## src/rtl/morse_decoder_if.sv

```systemverilog
// rtl/morse_decoder_if.sv - Morse line in, decoded letter and status out
interface morse_decoder_if;
  logic       morse_in;
  logic [2:0] letter;
  logic       letter_valid;
  logic       letter_error;
  logic       busy;

  modport master (output morse_in, input letter, letter_valid, letter_error, busy);
  modport slave  (input morse_in, output letter, letter_valid, letter_error, busy);
endinterface

```

## src/rtl/morse_decoder.sv

```systemverilog
// rtl/morse_decoder.sv - Morse decoder for letters S..Z
// Samples the line once per unit, mid-unit, realigning on every input edge.
module morse_decoder #(
  parameter int TICK_DIV = 25000000
) (
  input  logic            clock,
  input  logic            reset,
  morse_decoder_if.slave  bus
);

  localparam int TW = $clog2(TICK_DIV);
  localparam logic [TW-1:0] FULL_LOAD = TW'(TICK_DIV - 1);
  localparam logic [TW-1:0] HALF_LOAD = TW'(TICK_DIV / 2 - 1);

  typedef enum logic [1:0] {IDLE, MARK, SPACE} state_t;

  state_t        state;
  logic          prev;
  logic [TW-1:0] timer;
  logic [2:0]    run;
  logic [3:0]    elems;
  logic [2:0]    cnt;
  logic          err;

  logic       edge_seen;
  logic       sample_tick;
  logic       sampled;
  logic [3:0] dec;

  // Returns {hit, code}; the most recent element sits in bit 0.
  function automatic logic [3:0] decode(input logic [2:0] n, input logic [3:0] e);
    logic [3:0] r;
    r = 4'b0000;
    case (n)
      3'd1: if (e[0]) r = {1'b1, 3'd1};
      3'd3: case (e[2:0])
              3'b000:  r = {1'b1, 3'd0};
              3'b001:  r = {1'b1, 3'd2};
              3'b011:  r = {1'b1, 3'd4};
              default: r = 4'b0000;
            endcase
      3'd4: case (e)
              4'b0001: r = {1'b1, 3'd3};
              4'b1001: r = {1'b1, 3'd5};
              4'b1011: r = {1'b1, 3'd6};
              4'b1100: r = {1'b1, 3'd7};
              default: r = 4'b0000;
            endcase
      default: r = 4'b0000;
    endcase
    return r;
  endfunction

  assign edge_seen   = prev != bus.morse_in;
  assign sample_tick = !edge_seen && (timer == '0);
  assign sampled     = bus.morse_in;
  assign dec         = decode(cnt, elems);

  always_ff @(posedge clock) begin
    if (reset) begin
      state            <= IDLE;
      prev             <= 1'b0;
      timer            <= FULL_LOAD;
      run              <= 3'd0;
      elems            <= 4'd0;
      cnt              <= 3'd0;
      err              <= 1'b0;
      bus.letter       <= 3'd0;
      bus.letter_valid <= 1'b0;
      bus.letter_error <= 1'b0;
      bus.busy         <= 1'b0;
    end else begin
      prev             <= bus.morse_in;
      bus.letter_valid <= 1'b0;
      bus.letter_error <= 1'b0;

      if (edge_seen)
        timer <= HALF_LOAD;
      else if (timer == '0)
        timer <= FULL_LOAD;
      else
        timer <= timer - 1'b1;

      if (sample_tick) begin
        case (state)
          IDLE: begin
            if (sampled) begin
              state    <= MARK;
              run      <= 3'd1;
              elems    <= 4'd0;
              cnt      <= 3'd0;
              err      <= 1'b0;
              bus.busy <= 1'b1;
            end
          end
          MARK: begin
            if (sampled) begin
              if (run != 3'd7) run <= run + 3'd1;
            end else begin
              // A malformed mark is still appended so the count stays honest.
              elems <= {elems[2:0], run == 3'd3};
              err   <= err | !((run == 3'd1) || (run == 3'd3)) | (cnt == 3'd4);
              if (cnt != 3'd4) cnt <= cnt + 3'd1;
              state <= SPACE;
              run   <= 3'd1;
            end
          end
          SPACE: begin
            if (sampled) begin
              if (run == 3'd2) err <= 1'b1;
              state <= MARK;
              run   <= 3'd1;
            end else if (run == 3'd2) begin
              if (dec[3] && !err) begin
                bus.letter       <= dec[2:0];
                bus.letter_valid <= 1'b1;
              end else begin
                bus.letter_error <= 1'b1;
              end
              state    <= IDLE;
              run      <= 3'd0;
              bus.busy <= 1'b0;
            end else begin
              run <= run + 3'd1;
            end
          end
          default: begin
            state    <= IDLE;
            bus.busy <= 1'b0;
          end
        endcase
      end
    end
  end

endmodule
```

## src/flat_wrapper.sv

```systemverilog
// flat-port wrapper written by rule: the top's interface ports become plain ports
module morse_decoder_flat 
#(
  parameter int TICK_DIV = 25000000
)
  (clock, reset, bus_morse_in, bus_letter, bus_letter_valid, bus_letter_error, bus_busy);
  morse_decoder_if bus_i ();
  input  logic clock;
  input  logic reset;
  input wire logic [$bits(bus_i.morse_in)-1:0] bus_morse_in;
  output wire logic [$bits(bus_i.letter)-1:0] bus_letter;
  output wire logic [$bits(bus_i.letter_valid)-1:0] bus_letter_valid;
  output wire logic [$bits(bus_i.letter_error)-1:0] bus_letter_error;
  output wire logic [$bits(bus_i.busy)-1:0] bus_busy;
  assign bus_i.morse_in = bus_morse_in;
  assign bus_letter = bus_i.letter;
  assign bus_letter_valid = bus_i.letter_valid;
  assign bus_letter_error = bus_i.letter_error;
  assign bus_busy = bus_i.busy;
  morse_decoder #(.TICK_DIV(TICK_DIV)) u_core (.clock(clock), .reset(reset), .bus(bus_i));
endmodule
```

## config.mk

```make
export PLATFORM = asap7
export DESIGN_NAME = morse_decoder_flat
export DESIGN_NICKNAME = d
export VERILOG_FILES = /design/src/rtl/morse_decoder_if.sv /design/src/rtl/morse_decoder.sv /design/src/flat_wrapper.sv
export SDC_FILE = /design/constraint.sdc
export NUM_CORES = 1
export LEC_CHECK = 0
export BUFFER_PORTS_ARGS = -buffer_cell BUFx2_ASAP7_75t_R
export CORE_ASPECT_RATIO = 1.5
export CORE_UTILIZATION = 55
export CORNER = WC
export CTS_BUF_LIST = BUFx8_ASAP7_75t_R
export DETAILED_ROUTE_END_ITERATION = 8
export GPL_TIMING_DRIVEN = 1
export PLACE_DENSITY_LB_ADDON = 0.08
export SETUP_SLACK_MARGIN = 10.0
export SYNTH_ARGS = -nofsm -noshare
export SYNTH_HDL_FRONTEND = slang
export SYNTH_SLANG_ARGS = --single-unit
```

## constraint.sdc

```tcl
# times in ps, capacitances in fF
create_clock -name clock -period 400 [get_ports clock]
set_input_delay 80 -clock clock [delete_from_list [all_inputs] [get_ports clock]]
set_output_delay 80 -clock clock [all_outputs]
set_load 0.5 [all_outputs]
```

=== Word level (Yosys, flattened, before mapping) ===
Cells that the tools add are included.
Widths: inputs -> output; s select.

* Register bits: 45
* Output and inout bits: 6
* Logic and storage cells: 102

* Add/sub/neg operators: 3
* Equality and inequality tests: 25
* Mux-type cells: 35
* Bitwise operators: 7
* Reduce and logical (&&, ||, !) cells: 20

{| class="wikitable"
|+ Operator list
! cell !! count
|-
| $mux 25 || 2
|-
| $logic_not 25->1 || 1
|-
| $sub 25x1->25 const B || 1
|-
| $mux 3 || 8
|-
| $pmux 4 s3 || 2
|-
| $pmux 4 s4 || 1
|-
| $reduce_and 5->1 || 3
|-
| $eq 3x2->1 const B || 4
|-
| $eq 4x4->1 const B || 3
|-
| $mux 4 || 3
|-
| $reduce_and 4->1 || 3
|-
| $eq 3x1->1 const B || 3
|-
| $mux 1 || 9
|-
| $pmux 3 s3 || 1
|-
| $mux 2 || 4
|-
| $ne 2x2->1 const B || 4
|-
| $pmux 4 s2 || 1
|-
| $add 3x1->3 const B || 2
|-
| $ne 3x2->1 const B || 2
|-
| $ne 3x3->1 const B || 2
|-
| $pmux 1 s3 || 2
|-
| $pmux 2 s3 || 1
|-
| $pmux 3 s2 || 1
|-
| $reduce_and 6->1 || 1
|-
| 17 further kinds || 26
|}

=== Logic depth before layout (Yosys ltp) ===
* Depth after elaboration: 7
* Mapped depth: 8
* Mapped depth without buffers: 6

=== Worst setup path before layout ===
No wires, ideal clock.

* Path type: register to register
* Start point: reg u_core.timer[3]
* End point: reg u_core.cnt[2]
* Arrival: 433.8 ps
* Required time: 371.7 ps
* Slack: -62.1 ps
* Stages on the path, launching flop included: 8
* Clock period less this slack: 462.1 ps
* Cell sequence: DFFHQNx1 -> AND5x2 -> AND4x2 -> BUFx6f -> AND4x2 -> AND5x1 -> OA21x2 -> OA21x2

* Longest elaborated chain between the ends: 3

{| class="wikitable"
|+ RTL lines
! item !! line !! source
|-
| from (decl) || morse_decoder.sv:19 || <nowiki>logic [TW-1:0] timer;</nowiki>
|-
| from (signal assigned) || morse_decoder.sv:82 || <nowiki>timer <= timer - 1'b1;</nowiki>
|-
| $logic_not 25->1 || morse_decoder.sv:55 || <nowiki>assign sample_tick = !edge_seen && (timer == '0);</nowiki>
|-
| $logic_and 1x1->1 || morse_decoder.sv:55 ||
|-
| $reduce_and 5->1 (no line) || -- ||
|-
| to (signal assigned) || morse_decoder.sv:103 || <nowiki>if (cnt != 3'd4) cnt <= cnt + 3'd1;</nowiki>
|-
| to (decl) || morse_decoder.sv:22 || <nowiki>logic [2:0] cnt;</nowiki>
|}

Every way passes these cells.
A chain may end at the register's enable or synchronous reset.

=== Final worst setup path ===
* Start point: reg u_core.timer[3]
* End point: reg u_core.timer[20]

* Longest elaborated chain between the ends: 2
* Elaborated cells between the ends (all ways): 3

{| class="wikitable"
|+ RTL lines
! item
|-
| parallel branches: the longest is 2 deep, another holds $sub 25x1->25
|}

Several ways; the timed one is not identified.

==> results.json <==
{
  "numCtsBuffers": 5,
  "cts_max_path_buffers": 2,
  "synthCells": 276,
  "routed_wl_um": 635,
  "status": "finished, violations left",
  "finalSetupViolCount": 27,
  "wl_m3_um": 371,
  "drive_above_1_share_pct": 53.14,
  "drc": 0,
  "diodes": 0,
  "ys_seq_area_share_pct": 36.28,
  "netlist_top_cells_area": "DFFHQNx1 36%, XNOR2x2 9.8%, OA21x2 5.6%",
  "syn_area_per_cell_um2": 0.1311,
  "rows": 36,
  "grt_max_degree": 17,
  "cts_root_buf": "BUFx8",
  "ioPinCount": 9,
  "fp.dieW_um": 8.621,
  "synth_nets": 279,
  "ys_seq_elements": 45,
  "final_antenna_net_count": 0,
  "port_buffers": 8,
  "drt_iter0_drc": 32,
  "drv_cap": 0,
  "initial_core_util_pct": 56.49,
  "via_per_inst": 6.242,
  "drtPass1Iterations": 4,
  "start_kind": "register",
  "grt_pass1_wl_um": 1052,
  "routed-wl-m4_um": 23,
  "synth_area_um2": 36.17,
  "fmax_mhz": 2276,
  "worst_slack_ps": -39.30,
  "whs_ps": 68.62,
  "clock_sinks": 45,
  "place_congestion": 0.5658,
  "dieArea_um2": 102.9,
  "hold_class": "primary input to register",
  "period_minus_slack_ps": 439.3,
  "clkSlewWorstSetupHoldPaths_ps": 27,
  "core-area_um2": 64.04,
  "area.growth.synth_to_final_pct": 25.96,
  "relSlewSlack_pct": 44.72,
  "p_per_area_nw_per_um2": 4425,
  "clock_latency_ps": 71,
  "hpwl_um": 478.2,
  "nNetsFinal": 352,
  "arrival_ps": 505,
  "required_ps": 465,
  "slowest_delay_ps": 94,
  "grt_pass1_vias": 2478,
  "crit_buf_inv": 2,
  "die_h_um": 11.93,
  "crit_path_top_delay_cell": "DFFHQNx1",
  "cpLargestDelayFamily": "simple AND/OR/NAND/NOR gates",
  "period_share_pct": 109.8,
  "ir_drop_mv": 1.714,
  "leakage_nw": 679.4,
  "violations": "setup timing",
  "finalPower_mw": 0.2016,
  "via_count": 2634,
  "synth_top_cell_by_area": "DFFHQNx1",
  "cts_tree": "built",
  "place_inst": 404,
  "wl_per_cell_um": 1.505,
  "overflow": 0,
  "cp_cell_sequence": "AND5x2, AND4x2, BUFx3, AND4x2, BUFx3, XNOR2x2, OR2x2",
  "path_class": "register to register",
  "worst_slew_pin_slew_ps": 176.9,
  "fin_skew_ps": 4.779,
  "end_kind": "register",
  "hold_viol": 0,
  "htreeDepth": 2,
  "m2_length_um": 223,
  "dr.max_layer_used": "M5",
  "mostFrequentLayoutCells": "56 x BUFx2, 45 x DFFHQNx1, 22 x XNOR2x2",
  "slew_viol_final": 0,
  "mostFrequentLayoutCell": "BUFx2",
  "fin_util_pct": 71.15,
  "rsz0062_at_grt": "yes",
  "grt_usage_pct": 8.063,
  "worstPathMaxFanout": 5,
  "instances_no_fill": 422,
  "yosysWarnings": 1,
  "ys_types": 28,
  "yosysTopAreaCellShare_pct": 36.28
}
state kept, by name, summed over array words and instances, names as in the netlist:
register                 flops
u_core.bus.letter            3
u_core.prev                  1
u_core.bus.letter_valid      1
u_core.run                   3
u_core.timer                25
u_core.bus.busy              1
u_core.bus.letter_error      1
u_core.elems                 4
u_core.cnt                   3
u_core.state                 2
u_core.err                   1
metrics by stage:
stage,cell area [µm²],setup TNS [ps],setup slack (ps)
after floorplan,36.35,-775.6,-55.86
after global placement,42.60,-482.5,-34.93
after detailed placement,42.60,-541.2,-37.82
after CTS,44.63,-498.8,-38.73
after global routing,45.56,-841.6,-48.10
final,45.56,-552.4,-39.30
Yosys cell counts (all sizes together):
master / number
AOI22: 1
NAND2: 12
OR2: 13
NOR2: 15
XNOR2: 22
AND5: 7
BUF: 12
AND4: 17
AOI21: 6
INV: 22
DFFHQN: 45
OA22: 1
OA21: 20
AO21: 18
AND3: 18
OAI21: 3
XOR2: 5
OR4: 5
AO32: 4
OA211: 7
AND2: 16
OR3: 7
worst paths after layout:
path                         from              endpoint  slack [ps]  depth (start not counted)
min reg2reg  u_core.bus.letter[2]  u_core.bus.letter[2]         114                          2
max               u_core.timer[3]      u_core.timer[20]         -39                          7
min                         reset       u_core.state[1]          69                          3
max reg2reg       u_core.timer[3]      u_core.timer[20]         -39                          7
kinds of logic after synthesis:
logic type,count (synthesis),share of synthesized area [%]
compound gates,60,17.25
flops,45,36.28
simple gates,110,29.06
buf+inv,34,5.441
xor+xnor,27,11.97
per-layer routing:
metal  track usage (%)  up-vias
M5               3.080        0
M3               19.78       81
M1                   -     1106
M2               14.13     1432
M7                   0        -
M6                   0        0
M4               1.845       15
power by group:
part / total [mW] / switching, mW / leakage [nW] / internal, mW
clock network: 0.0741 / 0.0376 / 20.7 / 0.0365
registers: 0.109 / 0.00163 / 129 / 0.107
logic: 0.0184 / 0.00795 / 530 / 0.00990
worst register-to-register path, stage by stage (launching register included):
cell and delay (ps):
DFFHQNx1 94, AND5x2 66, AND4x2 68, BUFx3 37, AND4x2 55, BUFx3 30, XNOR2x2 50, OR2x2 34
what timing repair did:
action	4_1_cts	5_1_grt
endpoints found under the setup margin	31	33
pin swaps	12	6
setup buffers	4	6
resized for setup	15	3
cloned	0	0
hold buffers	0	0
endpoints found under the hold margin	0	0
layout make-up:
cell class | count | area, µm²
inverters | 22 | 0.9914
clock buffers | 5 | 0.8748
flip-flops and latches | 45 | 13.12
well taps | 72 | 2.100
multi-input cells | 197 | 21.94
repair buffers | 78 | 6.269
clock inverters | 3 | 0.2624
fillers | 376 | 18.47
Power figures use the tool's default switching activity.
